## src/rtl/mp_add_pkg.sv

```systemverilog
// Shared types and helpers for the multi-precision add/subtract sequencer.
package mp_add_pkg;

    typedef enum logic [1:0] {
        IDLE = 2'd0,
        RUN  = 2'd1,
        DONE = 2'd2
    } mp_state_t;

    // Width of the slice index counter; never narrower than one bit so a
    // single-slice configuration still has a legal counter.
    function automatic int idx_width(input int words);
        return (words > 1) ? $clog2(words) : 1;
    endfunction

endpackage

```

## src/rtl/pa.sv

```systemverilog
// One N-bit ripple slice: y/c_out = a + b + c_in.
module pa #(
    parameter int N = 8
) (
    input  logic [N-1:0] a,
    input  logic [N-1:0] b,
    input  logic         c_in,
    output logic [N-1:0] y,
    output logic         c_out
);

    assign {c_out, y} = {1'b0, a} + {1'b0, b} + {{N{1'b0}}, c_in};

endmodule

```

## src/rtl/mp_add_seq.sv

```systemverilog
// Multi-precision add/subtract sequencer: walks one N-bit slice over WORDS
// cycles, chaining the carry through a register.
//
// state | meaning
// ------+---------------------------------------------------------------
// IDLE  | waiting for start; ready=1, slice inputs held at zero
// RUN   | slice idx active; one word of result written per clock
// DONE  | result, c_out and overflow valid; done pulses for one cycle
module mp_add_seq
    import mp_add_pkg::*;
#(
    parameter  int N     = 8,
    parameter  int WORDS = 4,
    localparam int W     = N * WORDS
) (
    input  logic         clk,
    input  logic         rst,
    input  logic         start,
    input  logic         sub,
    input  logic [W-1:0] a,
    input  logic [W-1:0] b,
    output logic         ready,
    output logic         done,
    output logic [W-1:0] result,
    output logic         c_out,
    output logic         overflow
);

    localparam int IW = idx_width(WORDS);
    localparam logic [W-1:0] SLICE_MASK = W'({N{1'b1}});

    mp_state_t state_q, state_d;

    logic [IW-1:0] idx_q;
    logic          carry_q;
    logic [W-1:0]  a_q;
    logic [W-1:0]  b_eff_q;
    logic [W-1:0]  result_q;
    logic          c_out_q;
    logic          ovf_q;

    logic [N-1:0]  slice_a;
    logic [N-1:0]  slice_b;
    logic          slice_cin;
    logic [N-1:0]  slice_y;
    logic          slice_cout;

    logic [31:0]   bit_ofs;
    logic          last_word;
    logic          accept;

    assign bit_ofs   = 32'(idx_q) * 32'(N);
    assign last_word = (idx_q == IW'(WORDS - 1));
    assign accept    = (state_q == IDLE) && start;

    pa #(.N(N)) pa_slice (
        .a     (slice_a),
        .b     (slice_b),
        .c_in  (slice_cin),
        .y     (slice_y),
        .c_out (slice_cout)
    );

    // State register.
    always_ff @(posedge clk or posedge rst) begin
        if (rst) begin
            state_q <= IDLE;
        end else begin
            state_q <= state_d;
        end
    end

    // Next state, handshake outputs and slice drive; slice inputs are zero outside RUN.
    always_comb begin
        state_d   = state_q;
        ready     = 1'b0;
        done      = 1'b0;
        slice_a   = '0;
        slice_b   = '0;
        slice_cin = 1'b0;
        case (state_q)
            IDLE: begin
                ready = 1'b1;
                if (start) begin
                    state_d = RUN;
                end
            end
            RUN: begin
                slice_a   = N'(a_q >> bit_ofs);
                slice_b   = N'(b_eff_q >> bit_ofs);
                slice_cin = carry_q;
                if (last_word) begin
                    state_d = DONE;
                end
            end
            DONE: begin
                done    = 1'b1;
                state_d = IDLE;
            end
            default: begin
                state_d = IDLE;
            end
        endcase
    end

    // Operand latch on accept, then one result word and carry per RUN cycle.
    always_ff @(posedge clk or posedge rst) begin
        if (rst) begin
            idx_q    <= '0;
            carry_q  <= 1'b0;
            a_q      <= '0;
            b_eff_q  <= '0;
            result_q <= '0;
            c_out_q  <= 1'b0;
            ovf_q    <= 1'b0;
        end else if (accept) begin
            // Subtraction is a + ~b + 1: invert B once here and seed the carry.
            a_q      <= a;
            b_eff_q  <= sub ? ~b : b;
            carry_q  <= sub;
            idx_q    <= '0;
            result_q <= '0;
        end else if (state_q == RUN) begin
            result_q <= (result_q & ~(SLICE_MASK << bit_ofs))
                      | (W'(slice_y) << bit_ofs);
            carry_q  <= slice_cout;
            idx_q    <= idx_q + IW'(1);
            if (last_word) begin
                c_out_q <= slice_cout;
                ovf_q   <= (a_q[W-1] == b_eff_q[W-1]) && (slice_y[N-1] != a_q[W-1]);
            end
        end
    end

    assign result   = result_q;
    assign c_out    = c_out_q;
    assign overflow = ovf_q;

endmodule

```

## config.mk

```make
export PLATFORM = asap7
export DESIGN_NAME = mp_add_seq
export DESIGN_NICKNAME = d
export VERILOG_FILES = /design/src/rtl/mp_add_pkg.sv /design/src/rtl/pa.sv /design/src/rtl/mp_add_seq.sv
export SDC_FILE = /design/constraint.sdc
export NUM_CORES = 1
export LEC_CHECK = 0
export ABC_AREA = 1
export BUFFER_PORTS_ARGS = -buffer_cell BUFx2_ASAP7_75t_R
export CAP_MARGIN = 20
export CELL_PAD_IN_SITES_DETAIL_PLACEMENT = 0
export CELL_PAD_IN_SITES_GLOBAL_PLACEMENT = 1
export CORE_AREA = 1.5 1.5 16.6 16.8
export CORNER = BC
export DETAILED_ROUTE_END_ITERATION = 6
export DIE_AREA = 0 0 18.1 18.3
export PLACE_DENSITY = 0.85
export SLEW_MARGIN = 10
export SYNTH_ARGS = -nofsm -noshare
export SYNTH_HDL_FRONTEND = slang
export SYNTH_HIERARCHICAL = 1
export SYNTH_MINIMUM_KEEP_SIZE = 0
export SYNTH_SLANG_ARGS = --single-unit
```

## constraint.sdc

```tcl
# times in ps, capacitances in fF
create_clock -name clk -period 450 [get_ports clk]
set_input_delay 0 -clock clk [delete_from_list [all_inputs] [get_ports clk]]
set_output_delay 0 -clock clk [all_outputs]
set_load 2 [all_outputs]
```

==> impl_metrics.json, run 1 <==
{
  "number_of_global_route_vias_before_repair": 7034,
  "netlist.area_leader.share": 0.391,
  "fmax_ghz": 2.74,
  "synth_flop_cell": "DFFASRHQNx1_ASAP7_75t_R",
  "worstSetupStartpointType": "flip-flop",
  "drt_pass1_iterations": 3,
  "m3_wirelength_um": 1060,
  "post-synth-top-area-cell": "DFFASRHQNx1_ASAP7_75t_R",
  "cp_num_buf_inv": 3,
  "cts_repair_resize_count": 0,
  "clock_tree.root_cell": "BUFx4_ASAP7_75t_R",
  "placed_cells_incl_taps": 1001,
  "detailedRoute.firstIterationViolations": 95,
  "synth_adder_area_share": 0.00408,
  "detail-route-antenna-nets": 0,
  "yosys.area_share.xor_xnor": 0.0743,
  "fillers": 1212,
  "clockBufferDepth": 2,
  "layout.area.seq_um2": 39.0,
  "yosysUniqueCellTypes": 28,
  "post-cts-setup-buffers": 0,
  "timing.setup.tns_ps": 0,
  "tritoncts": "built",
  "placementRows": 56,
  "power.leakage_nw": 67.4,
  "synth_compound_area_frac": 0.218,
  "die_height_um": 18.3,
  "layout.cells.most_common_list": "BUFx2_ASAP7_75t_R, OAI21x1_ASAP7_75t_R, NAND2x1_ASAP7_75t_R",
  "post_synth.cell_area_avg_um2": 0.139,
  "area_of_the_die_um2": 331,
  "drv.max_cap_violation_count": 0,
  "timing_worst_setup_path_type": "flip-flop to flip-flop",
  "critical_path.top_delay_family": "simple AND/OR/NAND/NOR gates",
  "initial_util": 0.439,
  "clkTransAtPathRegs_ps": 24,
  "htreeDepth": 3,
  "timing_hold_violations_final": 2,
  "timing.final.ws_setup_ps": 85.1,
  "routability_congestion_estimate_from_global_placement": 0.538,
  "cp_slowest_stage_delay_ps": 51,
  "n_antenna_cell": 0,
  "fin_worst_skew_ps": 5.82,
  "power_per_cell_area_nw_per_um2": 19400,
  "dieWidth_um": 18.1,
  "synth-seq-area-share": 0.391,
  "final_common_cell": "BUFx2_ASAP7_75t_R",
  "critical_path_arrival_ps": 402,
  "finalWorstPathRequiredPeriod_ps": 365,
  "min_path_type": "input port to asynchronous set/reset pin",
  "fin_hold_ws_ps": -1.70,
  "detailed_place_hpwl_um": 1440,
  "place_worst_setup_slack_ps": 110,
  "multiInputGateArea_um2": 53.1,
  "worstMarginPinSlew_ps": 201,
  "worst_slew_margin_rel": 0.372,
  "drive_above_1_share": 0.395,
  "setup_violations": 0,
  "clock_insertion_delay_at_the_later_pin_of_the_skew_report_ps": 53,
  "status": "finished with violations",
  "crit_chain": "BUFx6f, NOR2x1, OAI21x1, AOI21x1, FAx1, INVx2, FAx1, INVx1, AND2x2, AO21x1, XOR2x2, AND2x2, NAND2x1, OAI21x1",
  "worst_ir_drop_vdd_v": 0.00698,
  "area_growth_syn_to_layout_pct": 32.9,
  "drt_wl_total_um": 2090,
  "ys_top_cells_by_area": "DFFASRHQNx1_ASAP7_75t_R, OAI21x1_ASAP7_75t_R, NAND2x1_ASAP7_75t_R, NOR2x1_ASAP7_75t_R, XNOR2x2_ASAP7_75t_R",
  "regToRegSetupSlack_ps": 85,
  "synth_warnings": 33,
  "slowest_stage": "DFFASRHQNx1_ASAP7_75t_R",
  "ioPinCount": 104,
  "drv_slew": 0,
  "cts_buffers": 9,
  "syn_area_um2": 99.9,
  "grt.total_usage": 0.0771,
  "cts_sinks": 103,
  "yosys.area_share.simple": 0.234,
  "cp_max_fo": 46,
  "m4_wirelength_um": 136,
  "wl_m2_um": 833,
  "main_combinational_cell_family_by_area_after_synthesis": "simple AND/OR/NAND/NOR gates",
  "grt.overflow.total": 0,
  "synth-async-reset-ratio": 1.00,
  "violated_checks": "hold timing",
  "grt_max_degree": 58,
  "dr_total_vias": 7432,
  "non_filler_instances": 1268,
  "grt_first_pass_wirelength_um": 3370,
  "post-route-period-util": 0.811,
  "synth_seq_cells": 103,
  "syn_inst": 717,
  "worst_ep_required_time_ps": 487,
  "io_buffers": 103,
  "critical_path.endpoint_type": "flip-flop",
  "rsz0062_at_grt": "false",
  "route.detailed.wl_per_inst_um": 1.65,
  "placeableCoreArea_um2": 228,
  "viasPerCell": 5.86,
  "final_net_count": 1221,
  "route.detailed.drc": 0
}
## state kept, by name, indices dropped and copies added (netlist names)
signal	count
overflow	1
c_out	1
idx_q	2
a_q	32
state_q	2
carry_q	1
b_eff_q	32
result	32
## path summary, 6_finish.rpt
check | startpoint | depth (start not counted) | to
max in group asynchronous | rst | 5 | b_eff_q[15]
setup reg to reg | idx_q[0] | 14 | result[20]
setup / recovery | idx_q[0] | 14 | result[20]
min in group clk | b[28] | 6 | b_eff_q[28]
hold / removal | rst | 4 | result[3]
hold reg to reg | result[27] | 1 | result[27]
## power by group
part	total [W]	internal [W]	switching, W
registers	0.000688	0.000550	0.000137
clock network	0.000205	0.0000715	0.000134
logic	0.00168	0.000666	0.00102
total	0.00257	0.00129	0.00129
## layer usage
metal  part of all wire  up-vias  GRT usage
M7                    0        -          0
M6                    0        0          0
M5                0.028        0     0.0217
M4                0.065       61     0.0175
M3                 0.51      288      0.155
M2                 0.40     4107      0.183
M1                    -     2976          -
## per-stage QoR
| step | power (W) | util | cell area, µm² |
|---|---|---|---|
| final | 0.00257 | 0.583 | 133 |
| after global routing | 0.00268 | 0.583 | 133 |
| after detailed placement | 0.00221 | 0.493 | 112 |
| after CTS | 0.00255 | 0.568 | 129 |
| after global placement | 0.00220 | 0.493 | 112 |
| after floorplan | 0.00202 | - | 104 |
## worst reg2reg max path: stages, from the launching register on
cell and delay (ps):
DFFASRHQNx1_ASAP7_75t_R 51, BUFx6f_ASAP7_75t_R 28, NOR2x1_ASAP7_75t_R 52, OAI21x1_ASAP7_75t_R 15, AOI21x1_ASAP7_75t_R 14, FAx1_ASAP7_75t_R 33
INVx2_ASAP7_75t_R 14, FAx1_ASAP7_75t_R 26, INVx1_ASAP7_75t_R 19, AND2x2_ASAP7_75t_R 19, AO21x1_ASAP7_75t_R 16, XOR2x2_ASAP7_75t_R 32
AND2x2_ASAP7_75t_R 19, NAND2x1_ASAP7_75t_R 8, OAI21x1_ASAP7_75t_R 7
## kinds of logic (layout without fill, tap and decap cells)
logic type,count (synthesis),in the layout
DFF,103,103
AOI/OAI and AO/OA,187,187
other,1,103
and+or+nand+nor,250,250
buffers and inverters,128,465
xor gates and xnor gates,46,46
adders and majority gates,2,2
## cells in the mapped netlist, types with 3 or more instances
master                   number
OAI21x1_ASAP7_75t_R         160
NAND2x1_ASAP7_75t_R         115
DFFASRHQNx1_ASAP7_75t_R     103
NOR2x1_ASAP7_75t_R          103
INVx1_ASAP7_75t_R            80
XNOR2x2_ASAP7_75t_R          34
AOI21x1_ASAP7_75t_R          24
BUFx2_ASAP7_75t_R            20
NAND2x2_ASAP7_75t_R          15
BUFx3_ASAP7_75t_R            12
XOR2x2_ASAP7_75t_R            9
AND2x2_ASAP7_75t_R            8
BUFx6f_ASAP7_75t_R            7
INVx2_ASAP7_75t_R             4
INVx3_ASAP7_75t_R             3
NAND3x1_ASAP7_75t_R           3
## layout make-up
type | instances | share of cell area
Multi-Input combinational cell | 485 | 0.400
Sequential cell | 103 | 0.294
Tap cell | 112 | 0.0246
Clock inverter | 6 | 0.00835
Tie cell | 103 | 0.0339
Clock buffer | 10 | 0.00824
Timing Repair Buffer | 362 | 0.201
Inverter | 87 | 0.0299
## what timing repair did
item | CTS | global route
setup endpoints to repair | 0 | 0
hold buffers | 204 | 47
hold endpoints to repair | 110 | 59
No activity file was read; power rests on OpenSTA's default activity.
==> inputs of run 2 (changes only) <==
==> constraint.sdc (replaced) <==
# times in ps, capacitances in fF
create_clock -name clk -period 360 [get_ports clk]
set_input_delay 0 -clock clk [delete_from_list [all_inputs] [get_ports clk]]
set_output_delay 0 -clock clk [all_outputs]
set_load 2 [all_outputs]
==> impl_metrics.json, run 2 (synthesis gave the netlist of run 1 again) <==
{
  "status": "finished with violations",
  "violated_checks": "hold timing",
  "power_per_cell_area_nw_per_um2": 24100,
  "io_buffers": 103,
  "htreeDepth": 3,
  "clock_insertion_delay_at_the_later_pin_of_the_skew_report_ps": 53,
  "worstReg2RegStart": "idx_q[0]",
  "detailed_place_hpwl_um": 1430,
  "p_sw_frac": 0.501,
  "clock_tree.root_cell": "BUFx4_ASAP7_75t_R",
  "m3_wirelength_um": 1060,
  "worstReg2RegEnd": "overflow",
  "fin_hold_ws_ps": -2.10,
  "final_net_count": 1236,
  "rsz0062_at_grt": "false",
  "wl_m2_um": 820,
  "power.leakage_nw": 68.3,
  "finalWorstPathRequiredPeriod_ps": 327,
  "clockBufferDepth": 2,
  "area_of_the_die_um2": 331,
  "pwr-share-seq": 0.265,
  "initial_util": 0.439,
  "setup_violations": 0,
  "detailedRoute.firstIterationViolations": 183,
  "n_antenna_cell": 0,
  "worstSetupStartpointType": "flip-flop",
  "fmax_ghz": 3.06,
  "crit_chain": "BUFx6f, BUFx3, NOR2x1, OAI21x1, AOI21x1, XOR2x2, NAND2x2, NOR2x1, NAND2x1, NAND3x1, NAND2x1, AND3x1, OAI21x1, NAND2x1",
  "grt_first_pass_wirelength_um": 3340,
  "number_of_global_route_vias_before_repair": 6929,
  "dieWidth_um": 18.1,
  "grt_max_degree": 67,
  "timing_hold_violations_final": 1,
  "drt_wl_total_um": 2090,
  "slowest_stage": "DFFASRHQNx1_ASAP7_75t_R",
  "p_clk_frac": 0.076,
  "worst_ep_required_time_ps": 397,
  "die_height_um": 18.3,
  "timing.critical_path.mode_cell": "NAND2x1_ASAP7_75t_R",
  "multiInputGateArea_um2": 53.1,
  "grt.overflow.total": 0,
  "ioPinCount": 104,
  "route.detailed.wl_per_inst_um": 1.63,
  "viasPerCell": 5.75,
  "worstMarginPinSlew_ps": 264,
  "clkTransAtPathRegs_ps": 26,
  "power_report.internal_total_w": 0.00161,
  "postLayoutCellArea_um2": 134,
  "detail-route-antenna-nets": 0,
  "critical_path_arrival_ps": 364,
  "cp_slowest_stage_delay_ps": 51,
  "worstRegToRegCells": 14,
  "route.detailed.drc": 0,
  "timing_worst_setup_path_type": "flip-flop to flip-flop",
  "critical_path.endpoint_type": "flip-flop",
  "drive_above_1_share": 0.403,
  "layout.cells.most_common_list": "BUFx2_ASAP7_75t_R, OAI21x1_ASAP7_75t_R, NAND2x1_ASAP7_75t_R",
  "fin_worst_skew_ps": 5.93,
  "power.net_switching_w": 0.00162,
  "fillers": 1148,
  "cts_sinks": 103,
  "placementRows": 56,
  "placeableCoreArea_um2": 228,
  "regToRegSetupSlack_ps": 33,
  "drv_slew": 0,
  "worst_slew_margin_rel": 0.175,
  "dr_total_vias": 7377,
  "final_common_cell": "BUFx2_ASAP7_75t_R",
  "drt_pass1_iterations": 4,
  "p_comb_frac": 0.659,
  "grt.total_usage": 0.0761,
  "m4_wirelength_um": 144,
  "worst_ir_drop_vdd_v": 0.00789,
  "cts_buffers": 9,
  "routability_congestion_estimate_from_global_placement": 0.544,
  "placement.cell_area_um2": 113,
  "area_growth_syn_to_layout_pct": 34.1,
  "post-route-period-util": 0.909,
  "min_path_type": "input port to asynchronous set/reset pin",
  "drv.max_cap_violation_count": 0,
  "cp_max_fo": 21,
  "timing.setup.tns_ps": 0,
  "tritoncts": "built",
  "layout.area.seq_um2": 39.0
}
run 2: changes by cell type in the layout (fill, tap and decap cells not counted), sizes merged:
| cell | change |
|---|---|
| INV | +1 |
| BUF | +14 |
run 2: cell type report:
type	instances	share of cell area
clock buffer	9	0.00686
clock inverter	7	0.00881
inverter	87	0.0296
multi-input combinational	485	0.396
sequential	103	0.291
tap	112	0.0244
tie	103	0.0336
timing repair buffer	377	0.209
run 2: critical path: cells and delay by family (launching register included):
family                    cells  cell delay, ps
buffers and inverters         2              59
DFF                           1              51
and+or+nand+nor               8             122
xor gates and xnor gates      1              30
AOI/OAI and AO/OA             3              39
run 2: power by group through the flow:
stage	clock, W	combinational (W)	sequential, W
after detailed placement	0	0.00189	0.000869
final	0.000247	0.00213	0.000855
after global routing	0.000263	0.00223	0.000867
after CTS	0.000251	0.00208	0.000856
after floorplan	0	0.00169	0.000843
after global placement	0	0.00188	0.000870
run 2: through the flow:
stage	utilization	total power [W]	setup WS, ps	std cells
after global routing	0.588	0.00336	20.1	1283
final	0.588	0.00323	32.8	1283
after floorplan	-	0.00253	11.1	819
after detailed placement	0.496	0.00276	39.7	1008
after global placement	0.496	0.00275	42.6	1008
after CTS	0.572	0.00319	35.1	1232
run 2: worst max-delay path by stage:
| stage | from | endpoint | slack (ps) | cells after the start |
|---|---|---|---|---|
| 2_1_floorplan | state_q[0] | result[20] | 11 | 15 |
| 3_3_place_gp | idx_q[0] | result[20] | 43 | 13 |
| 5_1_grt | idx_q[0] | result[23] | 20 | 15 |
| 3_5_place_dp | idx_q[0] | result[20] | 40 | 13 |
| 4_1_cts | idx_q[0] | overflow | 35 | 14 |
| 6_report | idx_q[0] | overflow | 33 | 14 |
run 2: timing repair:
action,4_1_cts,5_1_grt
hold buffers,208,51
setup buffers,0,0
gates resized for setup,0,0
endpoints found under the hold margin,124,61
run 2: layer usage:
metal  vias up  track usage  share of wire
M6           0            0              0
M5           0       0.0175          0.027
M1        3005            -              -
M3         290        0.151           0.51
M2        4030        0.181           0.39
M4          52       0.0220          0.069
M7           -            0              0
==> inputs of run 3 (changes only) <==
==> constraint.sdc (replaced) <==
# times in ps, capacitances in fF
create_clock -name clk -period 320 [get_ports clk]
set_input_delay 0 -clock clk [delete_from_list [all_inputs] [get_ports clk]]
set_output_delay 0 -clock clk [all_outputs]
set_load 2 [all_outputs]
==> impl_metrics.json, run 3 (synthesis gave the netlist of run 1 again) <==
{
  "worstSetupStartpointType": "flip-flop",
  "power_report.internal_total_w": 0.00184,
  "grt_first_pass_wirelength_um": 3430,
  "cp_slowest_stage_delay_ps": 56,
  "n_antenna_cell": 0,
  "dieWidth_um": 18.1,
  "post-layout-total-power_w": 0.00365,
  "worstReg2RegEnd": "result[20]",
  "placeableCoreArea_um2": 228,
  "routability_congestion_estimate_from_global_placement": 0.553,
  "fin_worst_skew_ps": 4.36,
  "initial_util": 0.439,
  "p_sw_frac": 0.496,
  "power_per_cell_area_nw_per_um2": 27200,
  "worst_ep_required_time_ps": 357,
  "post-route-period-util": 0.969,
  "ioPinCount": 104,
  "clockBufferDepth": 2,
  "critical_path.startpoint": "idx_q[0]",
  "worstRegToRegCells": 13,
  "number_of_global_route_vias_before_repair": 7013,
  "area_growth_syn_to_layout_pct": 34.1,
  "fin_hold_ws_ps": 2.16,
  "worstReg2RegStart": "idx_q[0]",
  "postLayoutCellArea_um2": 134,
  "status": "finished clean",
  "cp-endpoint": "result[20]",
  "p_clk_frac": 0.080,
  "timing.setup.tns_ps": 0,
  "regToRegSetupSlack_ps": 10,
  "placementRows": 56,
  "htreeDepth": 3,
  "min_path_type": "input port to flip-flop",
  "die_height_um": 18.3,
  "tritoncts": "built",
  "cts_buffers": 9,
  "finalWorstPathRequiredPeriod_ps": 310,
  "route.detailed.drc": 0,
  "dr_total_vias": 7439,
  "critical_path.endpoint_type": "flip-flop",
  "timing_hold_violations_final": 0,
  "viasPerCell": 5.80,
  "route.detailed.wl_per_inst_um": 1.69,
  "final_common_cell": "BUFx2_ASAP7_75t_R",
  "crit_chain": "INVx3, BUFx6f, NOR2x1, OAI21x1, AOI21x1, FAx1, INVx1, AND2x2, AO21x1, XOR2x2, AND2x2, NAND2x1, OAI21x1",
  "clkTransAtPathRegs_ps": 22,
  "timing_worst_setup_path_type": "flip-flop to flip-flop",
  "io_buffers": 103,
  "final_net_count": 1235,
  "slowest_stage": "DFFASRHQNx1_ASAP7_75t_R",
  "worst_slew_margin_rel": 0.441,
  "fillers": 1172,
  "grt.total_usage": 0.0792,
  "grt.overflow.total": 0,
  "area_of_the_die_um2": 331,
  "detailed_place_hpwl_um": 1520,
  "drv_slew": 0,
  "drive_above_1_share": 0.403,
  "worstMarginPinSlew_ps": 179,
  "placement.cell_area_um2": 114,
  "clock_insertion_delay_at_the_later_pin_of_the_skew_report_ps": 51,
  "drv.max_cap_violation_count": 0,
  "critical_path_arrival_ps": 347,
  "pwr-share-seq": 0.265,
  "drt_pass1_iterations": 4,
  "non_filler_instances": 1282,
  "power.leakage_nw": 69.2,
  "placed_cells_incl_taps": 1016,
  "cp_max_fo": 21,
  "detailedRoute.firstIterationViolations": 196,
  "clock_tree.root_cell": "BUFx4_ASAP7_75t_R",
  "detail-route-antenna-nets": 0,
  "layout.cells.most_common_list": "BUFx2_ASAP7_75t_R, OAI21x1_ASAP7_75t_R, NAND2x1_ASAP7_75t_R",
  "cts_sinks": 103,
  "fmax_ghz": 3.23,
  "grt_max_degree": 55,
  "p_comb_frac": 0.655,
  "setup_violations": 0,
  "drt_wl_total_um": 2170,
  "worst_hold_path.num_cells": 6,
  "worst_ir_drop_vdd_v": 0.00912,
  "power.net_switching_w": 0.00181
}
run 3: area by class of cell:
cell class              count  area (µm²)  share of cell area
multi-input cells         485        53.1               0.396
flip-flops and latches    103        39.0               0.291
repair buffers            376        28.3               0.211
tie cells                 103        4.51              0.0336
inverters                  87        3.98              0.0297
well taps                 112        3.27              0.0244
clock buffers              12        1.50              0.0112
clock inverters             4       0.321             0.00239
run 3: through the flow:
step | util | setup slack (ps)
floorplan | - | -21.4
global placement | 0.499 | 10.0
detailed placement | 0.499 | 6.09
CTS | 0.573 | 1.55
global route | 0.588 | -0.0211
finish | 0.588 | 10.1
run 3: worst min-delay path by stage:
stage | startpoint | to | slack (ps)
final | b[21] | b_eff_q[21] | 2
after global routing | b[30] | b_eff_q[30] | 0.3
after CTS | b[15] | b_eff_q[15] | -33
after detailed placement | rst | result[8] | 9
after global placement | rst | result[9] | 9
after floorplan | a[10] | a_q[10] | 2
run 3: per-layer routing:
metal / vias to the layer above / GRT usage / wire length (µm)
M1: 3004 / - / -
M2: 4044 / 0.184 / 840
M3: 340 / 0.162 / 1110
M4: 51 / 0.0167 / 145
M5: 0 / 0.0241 / 69
M6: 0 / 0 / 0
M7: - / 0 / 0
run 3: critical path, delay by kind of cell, from the launching register on:
family / cells / cell delay (ps)
adders and majority gates: 1 / 27
buffers and inverters: 3 / 61
AOI/OAI and AO/OA: 4 / 50
DFF: 1 / 56
xor gates and xnor gates: 1 / 31
and+or+nand+nor: 4 / 58
run 3: power groups by stage:
stage	Sequential, W	Clock, W	Combinational [W]
floorplan	0.000949	0	0.00191
global placement	0.000979	0	0.00214
detailed placement	0.000980	0	0.00215
CTS	0.000966	0.000294	0.00234
global route	0.000980	0.000306	0.00251
finish	0.000968	0.000292	0.00239
run 3: what timing repair did:
item / 4_1_cts / 5_1_grt
setup endpoints to repair: 0 / 7
resized for setup: 0 / 4
hold buffers: 207 / 37
endpoints found under the hold margin: 87 / 13
setup buffers: 0 / 5
